This design was run with a modified .lib file in place of the original IHP SG13G2 PDK's. Gate delays, capacitances and power were changed (see the excerpt below), so these are not the results of the original IHP SG13G2. The PDK's .lef, .gds and wire RC files are unchanged.

--- src/rtl/alu_pkg.sv ---
// alu_pkg: shared definitions for the shared-ALU arbiter.
//   - ALU control codes understood by the downstream combinational ALU
//   - arbiter FSM state encoding
//   - op_legal(): true for codes the ALU actually implements
package alu_pkg;

  localparam int ALU_CW = 4;

  localparam logic [ALU_CW-1:0] ALU_AND = 4'b0000;
  localparam logic [ALU_CW-1:0] ALU_OR  = 4'b0001;
  localparam logic [ALU_CW-1:0] ALU_ADD = 4'b0010;
  localparam logic [ALU_CW-1:0] ALU_SUB = 4'b0110;
  localparam logic [ALU_CW-1:0] ALU_SLT = 4'b0111;
  localparam logic [ALU_CW-1:0] ALU_NOR = 4'b1100;

  typedef enum logic [1:0] {
    S_IDLE = 2'd0,
    S_EXEC = 2'd1,
    S_RESP = 2'd2
  } state_t;

  function automatic logic op_legal(input logic [ALU_CW-1:0] op);
    case (op)
      ALU_AND, ALU_OR, ALU_ADD, ALU_SUB, ALU_SLT, ALU_NOR: op_legal = 1'b1;
      default:                                            op_legal = 1'b0;
    endcase
  endfunction

endpackage

--- src/rtl/rr_arb2.sv ---
// rr_arb2: 2-way round-robin grant.
//   req[1:0]    request lines
//   last_grant  index of the requester granted most recently
//   grant[1:0]  one-hot (or zero) grant; on a tie the requester that was not
//               granted last wins
module rr_arb2 (
  input  logic [1:0] req,
  input  logic       last_grant,
  output logic [1:0] grant
);

  always_comb begin
    grant = 2'b00;
    case (req)
      2'b01:   grant = 2'b01;
      2'b10:   grant = 2'b10;
      2'b11:   grant = last_grant ? 2'b01 : 2'b10;
      default: grant = 2'b00;
    endcase
  end

endmodule

--- src/rtl/alu_share_arb.sv ---
// alu_share_arb: shares one combinational ALU between two requesters.
//
// A request is accepted in IDLE (valid/ready), its op and operands are
// registered onto alu_ctrl/alu_data1/alu_data2, the ALU output is captured
// one cycle later (EXEC) into the owner's response registers, and the
// response is held in RESP until the owner takes it.
//
// Ports:
//   clk, rst                      clock, synchronous active-high reset
//   reqN_valid/ready/op/a/b       request channel of requester N (0,1)
//   rspN_valid/ready/result/zero/err  response channel of requester N
//   alu_data1/alu_data2/alu_ctrl  registered ALU inputs
//   alu_result/alu_zero           ALU outputs
//   busy                          FSM not in IDLE
//
// Build option: define ALU_OP_CHECK_EN to short-circuit unimplemented op
// codes straight to a response with err=1 (ALU registers untouched).
// Without it every op runs through the ALU and rspN_err is tied low.
module alu_share_arb
  import alu_pkg::*;
#(
  parameter int DW = 32,
  parameter int CW = 4
) (
  input  logic          clk,
  input  logic          rst,
  input  logic          req0_valid,
  output logic          req0_ready,
  input  logic [CW-1:0] req0_op,
  input  logic [DW-1:0] req0_a,
  input  logic [DW-1:0] req0_b,
  output logic          rsp0_valid,
  input  logic          rsp0_ready,
  output logic [DW-1:0] rsp0_result,
  output logic          rsp0_zero,
  output logic          rsp0_err,
  input  logic          req1_valid,
  output logic          req1_ready,
  input  logic [CW-1:0] req1_op,
  input  logic [DW-1:0] req1_a,
  input  logic [DW-1:0] req1_b,
  output logic          rsp1_valid,
  input  logic          rsp1_ready,
  output logic [DW-1:0] rsp1_result,
  output logic          rsp1_zero,
  output logic          rsp1_err,
  output logic [DW-1:0] alu_data1,
  output logic [DW-1:0] alu_data2,
  output logic [CW-1:0] alu_ctrl,
  input  logic [DW-1:0] alu_result,
  input  logic          alu_zero,
  output logic          busy
);

  state_t              state, state_nxt;
  logic                last_grant;
  logic                owner;
  logic [1:0]          grant;
  logic                accept;
  logic                sel;
  logic [CW-1:0]       sel_op;
  logic [DW-1:0]       sel_a, sel_b;
  logic                sel_bad;
  logic                rsp_take;

  logic [1:0]          rsp_valid_q;
  logic [1:0][DW-1:0]  rsp_result_q;
  logic [1:0]          rsp_zero_q;

  rr_arb2 u_arb (
    .req        ({req1_valid, req0_valid}),
    .last_grant (last_grant),
    .grant      (grant)
  );

  // Ready is masked during reset so nothing can be latched by a handshake
  // the reset branch would discard.
  assign req0_ready = (state == S_IDLE) && !rst && grant[0];
  assign req1_ready = (state == S_IDLE) && !rst && grant[1];
  assign accept     = req0_ready || req1_ready;

  assign sel    = grant[1];
  assign sel_op = sel ? req1_op : req0_op;
  assign sel_a  = sel ? req1_a  : req0_a;
  assign sel_b  = sel ? req1_b  : req0_b;

`ifdef ALU_OP_CHECK_EN
  assign sel_bad = !op_legal(sel_op);
`else
  assign sel_bad = 1'b0;
`endif

  assign rsp_take = (state == S_RESP) && (owner ? rsp1_ready : rsp0_ready);

  always_comb begin
    state_nxt = state;
    case (state)
      S_IDLE:  if (accept) state_nxt = sel_bad ? S_RESP : S_EXEC;
      S_EXEC:  state_nxt = S_RESP;
      S_RESP:  if (rsp_take) state_nxt = S_IDLE;
      default: state_nxt = S_IDLE;
    endcase
  end

`ifdef ALU_OP_CHECK_EN
  logic [1:0] rsp_err_q;
`endif

  always_ff @(posedge clk) begin
    if (rst) begin
      state        <= S_IDLE;
      last_grant   <= 1'b1;  // requester 0 wins the first tie
      owner        <= 1'b0;
      alu_data1    <= '0;
      alu_data2    <= '0;
      alu_ctrl     <= '0;
      rsp_valid_q  <= '0;
      rsp_result_q <= '0;
      rsp_zero_q   <= '0;
`ifdef ALU_OP_CHECK_EN
      rsp_err_q    <= '0;
`endif
    end else begin
      state <= state_nxt;
      if (accept) begin
        owner      <= sel;
        last_grant <= sel;
        if (!sel_bad) begin
          alu_ctrl  <= sel_op;
          alu_data1 <= sel_a;
          alu_data2 <= sel_b;
        end
`ifdef ALU_OP_CHECK_EN
        else begin
          // Illegal op: answer immediately, ALU inputs keep the last legal op.
          rsp_valid_q[sel]  <= 1'b1;
          rsp_result_q[sel] <= '0;
          rsp_zero_q[sel]   <= 1'b1;
          rsp_err_q[sel]    <= 1'b1;
        end
`endif
      end
      if (state == S_EXEC) begin
        rsp_valid_q[owner]  <= 1'b1;
        rsp_result_q[owner] <= alu_result;
        rsp_zero_q[owner]   <= alu_zero;
`ifdef ALU_OP_CHECK_EN
        rsp_err_q[owner]    <= 1'b0;
`endif
      end
      if (rsp_take) begin
        rsp_valid_q[owner] <= 1'b0;
`ifdef ALU_OP_CHECK_EN
        rsp_err_q[owner]   <= 1'b0;
`endif
      end
    end
  end

  assign rsp0_valid  = rsp_valid_q[0];
  assign rsp1_valid  = rsp_valid_q[1];
  assign rsp0_result = rsp_result_q[0];
  assign rsp1_result = rsp_result_q[1];
  assign rsp0_zero   = rsp_zero_q[0];
  assign rsp1_zero   = rsp_zero_q[1];
`ifdef ALU_OP_CHECK_EN
  assign rsp0_err    = rsp_err_q[0];
  assign rsp1_err    = rsp_err_q[1];
`else
  assign rsp0_err    = 1'b0;
  assign rsp1_err    = 1'b0;
`endif

  assign busy = (state != S_IDLE);

endmodule

--- config.mk ---
export PLATFORM = ihp-sg13g2
export DESIGN_NAME = alu_share_arb
export DESIGN_NICKNAME = d
export VERILOG_FILES = /design/src/rtl/alu_pkg.sv /design/src/rtl/rr_arb2.sv /design/src/rtl/alu_share_arb.sv
export SDC_FILE = /design/constraint.sdc
export NUM_CORES = 1
export LEC_CHECK = 0
export BUFFER_PORTS_ARGS = -buffer_cell sg13g2_buf_2
export CAP_MARGIN = 10
export CELL_PAD_IN_SITES_DETAIL_PLACEMENT = 1
export CELL_PAD_IN_SITES_GLOBAL_PLACEMENT = 2
export CORE_UTILIZATION = 33
export CTS_CLUSTER_SIZE = 7
export DETAILED_ROUTE_END_ITERATION = 10
export LIB_FILES = /design/modified/sg13g2_stdcell_typ_1p20V_25C.lib
export PLACE_DENSITY_LB_ADDON = 0.1
export SLEW_MARGIN = 10
export SYNTH_ARGS = -nofsm -noshare
export SYNTH_HDL_FRONTEND = slang
export SYNTH_HIERARCHICAL = 1
export SYNTH_SLANG_ARGS = --single-unit
--- constraint.sdc ---
create_clock -name clk -period 1 [get_ports clk]
set_input_delay 0.3 -clock clk [delete_from_list [all_inputs] [get_ports clk]]
set_output_delay 0.3 -clock clk [all_outputs]
set_load 0.005 [all_outputs]
--- ihp-sg13g2_excerpts/config.mk ---
# Some lines of ihp-sg13g2/config.mk
# The design's config.mk overrides what is set with ?=.
export DONT_USE_CELLS += \
sg13g2_lgcp_1 \
sg13g2_sighold \
sg13g2_slgcp_1 \
sg13g2_dfrbp_2
export IO_PLACER_V ?= Metal2
export IO_PLACER_H ?= Metal3
export MIN_ROUTING_LAYER    ?= Metal2
export MAX_ROUTING_LAYER    ?= Metal5
--- ihp-sg13g2_excerpts/tech.lef ---
# Some lines of ihp-sg13g2/lef/sg13g2_tech.lef
LAYER Metal2
  TYPE ROUTING ;
  DIRECTION VERTICAL ;
  PITCH 0.48 ;
  WIDTH 0.20 ;
END Metal2
LAYER Metal3
  TYPE ROUTING ;
  DIRECTION HORIZONTAL ;
  PITCH 0.42 ;
  WIDTH 0.20 ;
END Metal3
LAYER Metal4
  TYPE ROUTING ;
  DIRECTION VERTICAL ;
  PITCH 0.48 ;
  WIDTH 0.20 ;
END Metal4
LAYER Metal5
  TYPE ROUTING ;
  DIRECTION HORIZONTAL ;
  PITCH 0.42 ;
  WIDTH 0.20 ;
END Metal5
# Some lines of ihp-sg13g2/lef/sg13g2_stdcell.lef
SITE CoreSite
  CLASS CORE ;
  SIZE 0.48 BY 3.78 ;
END CoreSite
--- ihp-sg13g2_excerpts/setRC.tcl ---
# Some lines of ihp-sg13g2/setRC.tcl
# kohm/um and pF/um, for estimates until the routed wires are extracted.
set_layer_rc -layer Metal2 -resistance 2.53519E-03 -capacitance 1.69121E-04
set_layer_rc -layer Metal3 -resistance 1.54329E-03 -capacitance 1.82832E-04
set_layer_rc -layer Metal4 -resistance 6.31424E-04 -capacitance 1.66454E-04
set_layer_rc -layer Metal5 -resistance 6.84051E-04 -capacitance 8.57431E-05
set_wire_rc -signal -resistance 2.07259E-03 -capacitance 1.73072E-04
set_wire_rc -clock -resistance 2.48603E-03 -capacitance 1.44812E-04
--- ihp-sg13g2_excerpts/modified/cells.lib ---
/* modified .lib (not the original values) */
/* Excerpt of the modified library that the flow read. It holds, for a selection of cell families,
   the type with the most instances after synthesis. It also covers part of the worst setup path
   after synthesis. Some of that path's arcs have their delay table, with only the index points near
   the path's slews and loads. Of an arc's conditions, only those that set its delay on the path are
   kept. The other tables are samples, cut to their first index points. Other cells, attributes and
   tables are omitted. */
/* /design/modified/sg13g2_stdcell_typ_1p20V_25C.lib (modified) */
library (sg13g2_stdcell_typ_1p20V_25C) {
  delay_model : table_lookup;
  capacitive_load_unit (1,pf);
  leakage_power_unit : "1pW";
  time_unit : "1ns";
  voltage_unit : "1V";
  nom_voltage : 1.2;
  power_lut_template (POWER_7x7ds1) {
    variable_1 : input_transition_time;
    variable_2 : total_output_net_capacitance;
  }
  lu_table_template (TIMING_DELAY_7x7ds1) {
    variable_1 : input_net_transition;
    variable_2 : total_output_net_capacitance;
  }
  power_lut_template (passive_POWER_7x1ds1) {
    variable_1 : input_transition_time;
  }
  cell (sg13g2_a21oi_1) {
    area : 9.072;
    cell_leakage_power : 91.5816;
    pin (Y) {
      direction : "output";
      function : "!((A1*A2)+B1)";
      max_capacitance : 0.3;
      timing () {
        related_pin : "B1";
        timing_sense : negative_unate;
        timing_type : combinational;
        when : "(A1 * !A2)";
        cell_rise (TIMING_DELAY_7x7ds1) {
          index_1 ("0.0186, 0.0966");
          index_2 ("0.001, 0.0234, 0.039");
          values ( \
            "0.0438093, 0.176103, 0.265775", \
            "0.0707595, 0.210988, 0.300906" \
          );
        }
      }
      internal_power () {
        related_pin : "B1";
        rise_power (POWER_7x7ds1) {
          index_1 ("0.0186, 0.0966, 0.174");
          index_2 ("0.001, 0.0234, 0.039");
          values ( \
            "0.00266778, 0.00320006, 0.00315096", \
            "0.00259707, 0.00290401, 0.00296115", \
            "0.00278027, 0.00281295, 0.00288373" \
          );
        }
      }
    }
    pin (A1) {
      direction : "input";
      capacitance : 0.00298378;
      rise_capacitance : 0.00295606;
      fall_capacitance : 0.0030115;
    }
    pin (A2) {
      direction : "input";
      capacitance : 0.003019;
      rise_capacitance : 0.00306486;
      fall_capacitance : 0.00297313;
    }
    pin (B1) {
      direction : "input";
      capacitance : 0.00284951;
      rise_capacitance : 0.00291931;
      fall_capacitance : 0.00277971;
    }
  }
  cell (sg13g2_and2_1) {
    area : 9.072;
    cell_leakage_power : 100.455;
    pin (X) {
      direction : "output";
      function : "(A*B)";
      max_capacitance : 0.3;
      timing () {
        related_pin : "A";
        timing_sense : positive_unate;
        timing_type : combinational;
        cell_rise (TIMING_DELAY_7x7ds1) {
          index_1 ("0.0966, 0.174");
          index_2 ("0.001, 0.0234");
          values ( \
            "0.0551528, 0.0942172", \
            "0.0669822, 0.106509" \
          );
        }
      }
    }
    pin (A) {
      direction : "input";
      capacitance : 0.00287309;
      rise_capacitance : 0.00287514;
      fall_capacitance : 0.00287104;
    }
    pin (B) {
      direction : "input";
      capacitance : 0.00286582;
      rise_capacitance : 0.00292613;
      fall_capacitance : 0.0028055;
    }
  }
  cell (sg13g2_buf_2) {
    area : 9.072;
    cell_leakage_power : 181.545;
    pin (X) {
      direction : "output";
      function : "A";
      max_capacitance : 0.6;
      timing () {
        related_pin : "A";
        timing_sense : positive_unate;
        timing_type : combinational;
        cell_rise (TIMING_DELAY_7x7ds1) {
          index_1 ("0.0186, 0.0966");
          index_2 ("0.001, 0.0468, 0.078");
          values ( \
            "0.0510222, 0.114844, 0.15467", \
            "0.0850926, 0.149898, 0.18968" \
          );
        }
      }
    }
    pin (A) {
      direction : "input";
      capacitance : 0.00267165;
      rise_capacitance : 0.00271626;
      fall_capacitance : 0.00262703;
    }
  }
  cell (sg13g2_dfrbpq_1) {
    area : 48.9888;
    cell_leakage_power : 479.885;
    pin (Q) {
      direction : "output";
      function : "IQ";
      max_capacitance : 0.3;
      timing () {
        related_pin : "CLK";
        timing_sense : non_unate;
        timing_type : rising_edge;
        cell_rise (TIMING_DELAY_7x7ds1) {
          index_1 ("0.0186, 0.0966, 0.174");
          index_2 ("0.001, 0.0234, 0.039");
          values ( \
            "0.107855, 0.152874, 0.182762", \
            "0.133779, 0.179194, 0.209162", \
            "0.151491, 0.196822, 0.226783" \
          );
        }
      }
    }
    pin (CLK) {
      direction : "input";
      capacitance : 0.00224344;
      rise_capacitance : 0.00240517;
      fall_capacitance : 0.00205475;
      internal_power () {
        rise_power (passive_POWER_7x1ds1) {
          index_1 ("0.0186, 0.0966");
          values ( \
            "0.0169016, 0.0163106" \
          );
        }
      }
    }
    pin (D) {
      direction : "input";
      capacitance : 0.00114989;
      rise_capacitance : 0.00114172;
      fall_capacitance : 0.00115807;
    }
    pin (RESET_B) {
      direction : "input";
      capacitance : 0.00412019;
      rise_capacitance : 0.00412824;
      fall_capacitance : 0.00411349;
    }
    ff (IQ,IQN) {
      clear : "RESET_B'";
      clocked_on : "CLK";
      next_state : "D";
    }
  }
  cell (sg13g2_inv_1) {
    area : 5.4432;
    cell_leakage_power : 43.4722;
    pin (Y) {
      direction : "output";
      function : "!(A)";
      max_capacitance : 0.3;
      timing () {
        related_pin : "A";
        timing_sense : negative_unate;
        timing_type : combinational;
        cell_fall (TIMING_DELAY_7x7ds1) {
          index_1 ("0.0186, 0.0966");
          index_2 ("0.001, 0.0234");
          values ( \
            "0.0163047, 0.0591615", \
            "0.032541, 0.096637" \
          );
        }
      }
    }
    pin (A) {
      direction : "input";
      capacitance : 0.00341227;
      rise_capacitance : 0.00347385;
      fall_capacitance : 0.00335069;
    }
  }
  cell (sg13g2_mux2_1) {
    area : 18.144;
    cell_leakage_power : 165.047;
    pin (X) {
      direction : "output";
      function : "(!S*A0)+(S*A1)";
      max_capacitance : 0.3;
      timing () {
        related_pin : "A0";
        timing_sense : positive_unate;
        timing_type : combinational;
        cell_rise (TIMING_DELAY_7x7ds1) {
          index_1 ("0.0186, 0.0966");
          index_2 ("0.001, 0.0234");
          values ( \
            "0.0575442, 0.108982", \
            "0.0834113, 0.135091" \
          );
        }
      }
      internal_power () {
        related_pin : "S";
        rise_power (POWER_7x7ds1) {
          index_1 ("0.0186, 0.0966");
          index_2 ("0.001, 0.0234, 0.039");
          values ( \
            "0.00816909, 0.00851163, 0.00853638", \
            "0.00808689, 0.00841206, 0.00846462" \
          );
        }
      }
    }
    pin (A0) {
      direction : "input";
      capacitance : 0.00333666;
      rise_capacitance : 0.00338761;
      fall_capacitance : 0.0032857;
    }
    pin (A1) {
      direction : "input";
      capacitance : 0.00346153;
      rise_capacitance : 0.00351228;
      fall_capacitance : 0.00341078;
    }
    pin (S) {
      direction : "input";
      capacitance : 0.00606037;
      rise_capacitance : 0.00611591;
      fall_capacitance : 0.00600484;
    }
  }
  cell (sg13g2_nand3b_1) {
    area : 12.7008;
    cell_leakage_power : 115.691;
    pin (Y) {
      direction : "output";
      function : "!(!A_N*B*C)";
      max_capacitance : 0.3;
      timing () {
        related_pin : "A_N";
        timing_sense : positive_unate;
        timing_type : combinational;
        cell_rise (TIMING_DELAY_7x7ds1) {
          index_1 ("0.0186, 0.0966");
          index_2 ("0.001, 0.0234");
          values ( \
            "0.0505153, 0.10994", \
            "0.0812792, 0.141286" \
          );
        }
      }
    }
    pin (A_N) {
      direction : "input";
      capacitance : 0.00206698;
      rise_capacitance : 0.00209484;
      fall_capacitance : 0.00203911;
    }
    pin (B) {
      direction : "input";
      capacitance : 0.00276497;
      rise_capacitance : 0.00286327;
      fall_capacitance : 0.00266666;
    }
    pin (C) {
      direction : "input";
      capacitance : 0.00278055;
      rise_capacitance : 0.00289337;
      fall_capacitance : 0.00266773;
    }
  }
  cell (sg13g2_nor2b_1) {
    area : 9.072;
    cell_leakage_power : 92.4832;
    pin (Y) {
      direction : "output";
      function : "!(A+!B_N)";
      max_capacitance : 0.3;
      timing () {
        related_pin : "A";
        timing_sense : negative_unate;
        timing_type : combinational;
        cell_rise (TIMING_DELAY_7x7ds1) {
          index_1 ("0.0186, 0.0966, 0.174");
          index_2 ("0.001, 0.0234, 0.039");
          values ( \
            "0.0233125, 0.110938, 0.170449", \
            "0.0384477, 0.134218, 0.193804", \
            "0.0466068, 0.156289, 0.216816" \
          );
        }
      }
    }
    pin (A) {
      direction : "input";
      capacitance : 0.00298195;
      rise_capacitance : 0.00305733;
      fall_capacitance : 0.00290657;
    }
    pin (B_N) {
      direction : "input";
      capacitance : 0.00231125;
      rise_capacitance : 0.00234205;
      fall_capacitance : 0.00228045;
    }
  }
  cell (sg13g2_o21ai_1) {
    area : 9.072;
    cell_leakage_power : 84.8488;
    pin (Y) {
      direction : "output";
      function : "!((A1+A2)*B1)";
      max_capacitance : 0.3;
      timing () {
        related_pin : "A1";
        timing_sense : negative_unate;
        timing_type : combinational;
        cell_rise (TIMING_DELAY_7x7ds1) {
          index_1 ("0.0186, 0.0966");
          index_2 ("0.001, 0.0234, 0.039");
          values ( \
            "0.0494627, 0.165484, 0.244928", \
            "0.0705577, 0.189464, 0.269117" \
          );
        }
      }
    }
    pin (A1) {
      direction : "input";
      capacitance : 0.00269724;
      rise_capacitance : 0.00277134;
      fall_capacitance : 0.00262314;
    }
    pin (A2) {
      direction : "input";
      capacitance : 0.00267248;
      rise_capacitance : 0.00282203;
      fall_capacitance : 0.00252293;
    }
    pin (B1) {
      direction : "input";
      capacitance : 0.0025677;
      rise_capacitance : 0.0026397;
      fall_capacitance : 0.00249571;
    }
  }
  cell (sg13g2_or2_1) {
    area : 9.072;
    cell_leakage_power : 71.2349;
    pin (X) {
      direction : "output";
      function : "(A+B)";
      max_capacitance : 0.3;
      timing () {
        related_pin : "A";
        timing_sense : positive_unate;
        timing_type : combinational;
        cell_rise (TIMING_DELAY_7x7ds1) {
          index_1 ("0.0186, 0.0966");
          index_2 ("0.001, 0.0234");
          values ( \
            "0.032129, 0.0697344", \
            "0.0533123, 0.091216" \
          );
        }
      }
    }
    pin (A) {
      direction : "input";
      capacitance : 0.00288844;
      rise_capacitance : 0.00287738;
      fall_capacitance : 0.00289948;
    }
    pin (B) {
      direction : "input";
      capacitance : 0.00268763;
      rise_capacitance : 0.00274828;
      fall_capacitance : 0.00262697;
    }
  }
  cell (sg13g2_tiehi) {
    area : 7.2576;
    cell_leakage_power : 33.6783;
    pin (L_HI) {
      direction : "output";
      function : "1";
    }
  }
}
The following results are with the modified .lib, not the original.
Use of the excerpt's cells after synthesis
cells by type
  library cell                   count  area of all instances (um^2)
  dfrbpq_1                       140    6858.4
  mux2_1                         136    2467.6
  a21oi_1                        71     644.1
  nor2b_1                        68     616.9
  nand3b_1                       36     457.2
  o21ai_1                        36     326.6
  buf_2                          26     235.9
  inv_1                          5      27.2
  and2_1                         3      27.2
  or2_1                          1      9.1
  tiehi                          1      7.3
  types not in the excerpt (14)  118    1219.3
  all cells                      641    12896.8

Worst setup path after synthesis, arc by arc
OpenSTA, ideal clock, no wires.

launch
  path kind = input-to-output
  input arrival = 0.3000 ns

arc by arc
  library cell  timing arc  edges         input slew (ns)  output load (pF)  cell delay (ns)  output arrival (ns)
  inv_1         A -> Y      rise -> fall  0.0000           0.0028            0.0154           0.3154
  a21oi_1       B1 -> Y     fall -> rise  0.0098           0.0027            0.0508           0.3663
  buf_2         A -> X      rise -> rise  0.0477           0.0221            0.0933           0.4596
  buf_2         A -> X      rise -> rise  0.0517           0.0545            0.1396           0.5991
  and2_1        A -> X      rise -> rise  0.1090           0.0050            0.0640           0.6632

end of the path
  arrival = 0.6632 ns
  required time = 0.7000 ns
  slack = 0.0368 ns

The following results are with the modified .lib, not the original.
==> reports/metrics.cfg <==
[status]
status = finished with violations
violations = fanout limit, setup timing

[layout]
fin_area_um2 = 19010
area_growth_pct = 47.38
final_cells = 1210
final_nets = 1375
diodes = 0
drive_above_1_share_pct = 34.63

[drt]
dr_wl_metal3_um = 16560
drt-total-wl_um = 34890
drcViolationCount = 0
wl_per_cell_um = 28.84
via_per_inst = 4.987
drtIter0Drc = 200
firstDrtPassIters = 4
antenna_left = 0
via_count = 6034
wl_metal2_um = 18110
wl_metal4_um = 177

[timing]
slew_headroom_pct = 93.51
finalSetupViolCount = 2
rsz0062_at_grt = yes
max_freq_mhz = 938.0
period_minus_slack_ns = 1.066
drv_fanout = 1
tightest_slew_ns = 0.1627
hold_viol_final = 0
drv_slew = 0
period_share_pct = 106.6
finClkSkew_ns = 0.007504
worst_slack_ns = -0.06613
tns_ns = -0.1267

[power]
power_density_nw_per_um2 = 1212
power.leakage_nw = 800.7
vdd_drop_max_uv = 16080

[die]
die_w_um = 232.7
tap_cells = 0
start_util_pct = 33.91
rows = 51
core_um2 = 38030
io_pins = 316
die_h_um = 232.7
die_area_um2 = 54140

[global_route]
grt_pass1_wl_um = 51630
grt_max_degree = 17
grt-ovfl-total = 0
antenna_found_initial = 0
grt.total_usage_pct = 8.507
grt_pass1_vias = 6994

[worst_setup_path]
critPathMaxFanout = 2
critPathLaunchType = flip-flop
end_kind = output pin
required_ns = 0.70
criticalPathCategory = flip-flop to output pin
crit_arrival_ns = 0.77

[yosys]
synth_top_cell_by_area = dfrbpq_1
seq_area_frac_synth_pct = 53.18
synthCells = 641
syn_area_um2 = 12900
syn_avg_cell_area_um2 = 20.12
synth_cell_types = 25
yosysWarnings = 4
yosysTopAreaCellShare_pct = 53.18
synth.area.top_cells = dfrbpq_1, mux2_1, a21oi_1
synth_seq_cells = 140

[placed_design]
place_ws_ns = -0.1370
place.detailed.instances = 1139
portBuffers = 313
dp_hpwl_um = 28710
place.gp.congestion = 0.6091
dpl-instance-area_um2 = 17210

[clock_network]
cts_tree = done
cts_buffer_depth = 3
clk_latency_ns = 0.33
cts-root-buf = buf_8
htree_levels = 5
clk_pin_slew_ns = 0.02
cts_buffers = 49
cts_sinks = 140

[flow_run]
cap_violations = 0

[min_path]
min_path_type = primary input to flip-flop

[worst max-delay path: stages (launching register included)]
cell      delay, ns
dfrbpq_2       0.14
nor3_2         0.08
buf_2          0.09
and2_2         0.06
buf_2          0.06
[layout make-up]
class	instances	area [um^2]
Tie cell	142	1031
Timing Repair Buffer	431	4255
Sequential cell	140	6864
Inverter	5	27.22
Clock buffer	61	1591
Multi-Input combinational cell	431	5240
Fill cell	2553	19020
[repair_timing]
item                                   in CTS  in global routing
gates resized for setup                    10                 12
setup buffers                              10                  7
pin swaps                                   3                  3
endpoints found under the hold margin       0                  0
setup endpoints to repair                   3                 89
hold buffers                                0                  0
[layout by cell type (no fill, tap or decap), drive strengths merged]
cell / netlist / routed
nor2b: 70 / 70
nand2b: 5 / 5
nand2: 34 / 34
a21oi: 71 / 71
o21ai: 36 / 36
nand3: 34 / 34
nor3: 2 / 2
nand3b: 36 / 36
nand4: 1 / 1
a221oi: 1 / 1
tiehi: 1 / 140
mux2: 136 / 136
and2: 3 / 3
nor2: 1 / 1
inv: 5 / 5
dfrbpq: 140 / 140
or2: 1 / 1
tielo: 1 / 2
buf: 63 / 492
[per-layer routing]
layer | share of wire (%) | GRT usage, % | up-vias
Metal1 | - | - | 3324
Metal2 | 52 | 20.08 | 2675
Metal3 | 47 | 14.48 | 33
Metal4 | 0.51 | 0 | 2
Metal5 | 0.10 | 0 | -
[synth_stat cells]
library cell,count
dfrbpq_1,140
mux2_1,136
a21oi_1,71
nor2b_1,68
nand3b_1,36
o21ai_1,36
nand2_1,34
nand3_1,34
buf_2,26
buf_1,21
buf_8,9
buf_4,5
inv_1,5
nand2b_1,5
and2_1,3
buf_16,2
nor2b_2,2
a221oi_1,1
nand4_1,1
nor2_1,1
nor3_1,1
nor3_2,1
or2_1,1
tiehi,1
tielo,1
[flip-flops by register name, indices dropped and copies added (netlist names)]
signal       count
last_grant       1
rsp1_result     32
owner            1
rsp_zero_q       2
rsp0_result     32
state            2
alu_data1       32
alu_data2       32
alu_ctrl         4
rsp_valid_q      2
[logic make-up (layout without fill, tap and decap cells)]
logic type | Yosys count | count (layout) | share of synthesized area (%)
other | 2 | 142 | 0.1125
and+or+nand+nor | 187 | 187 | 13.80
AOI/OAI and AO/OA | 108 | 108 | 7.639
muxes | 136 | 136 | 19.13
DFF | 140 | 140 | 53.18
buffers and inverters | 68 | 497 | 6.134
[stage by stage]
stage / utilization (%) / total power (W) / hold slack (ns)
final: 49.98 / 0.02304 / 0.1276
after CTS: 49.66 / 0.02314 / 0.1003
after floorplan: - / 0.01409 / 0.2013
after global placement: 45.25 / 0.01521 / 0.2070
after detailed placement: 45.25 / 0.01523 / 0.2144
after global routing: 49.98 / 0.02368 / 0.1061
[worst paths after layout]
check                          startpoint                      endpoint  slack, ns  depth (start not counted)
max                 state[1]$_SDFFE_PP0P_                    req1_ready      -0.07                          4
min                        alu_result[28]  rsp1_result[28]$_SDFFE_PP0P_       0.13                          3
max reg2reg       last_grant$_SDFFE_PP1P_    alu_data2[11]$_SDFFE_PP0P_       0.08                          8
min reg2reg  rsp1_result[18]$_SDFFE_PP0P_  rsp1_result[18]$_SDFFE_PP0P_       0.22                          2
[power breakdown]
part	switching, W	internal, W
clock network	0.00194	0.00589
logic	0.000927	0.00154
registers	0.000162	0.0126
Note: power is estimated with default switching activity, not from simulation.
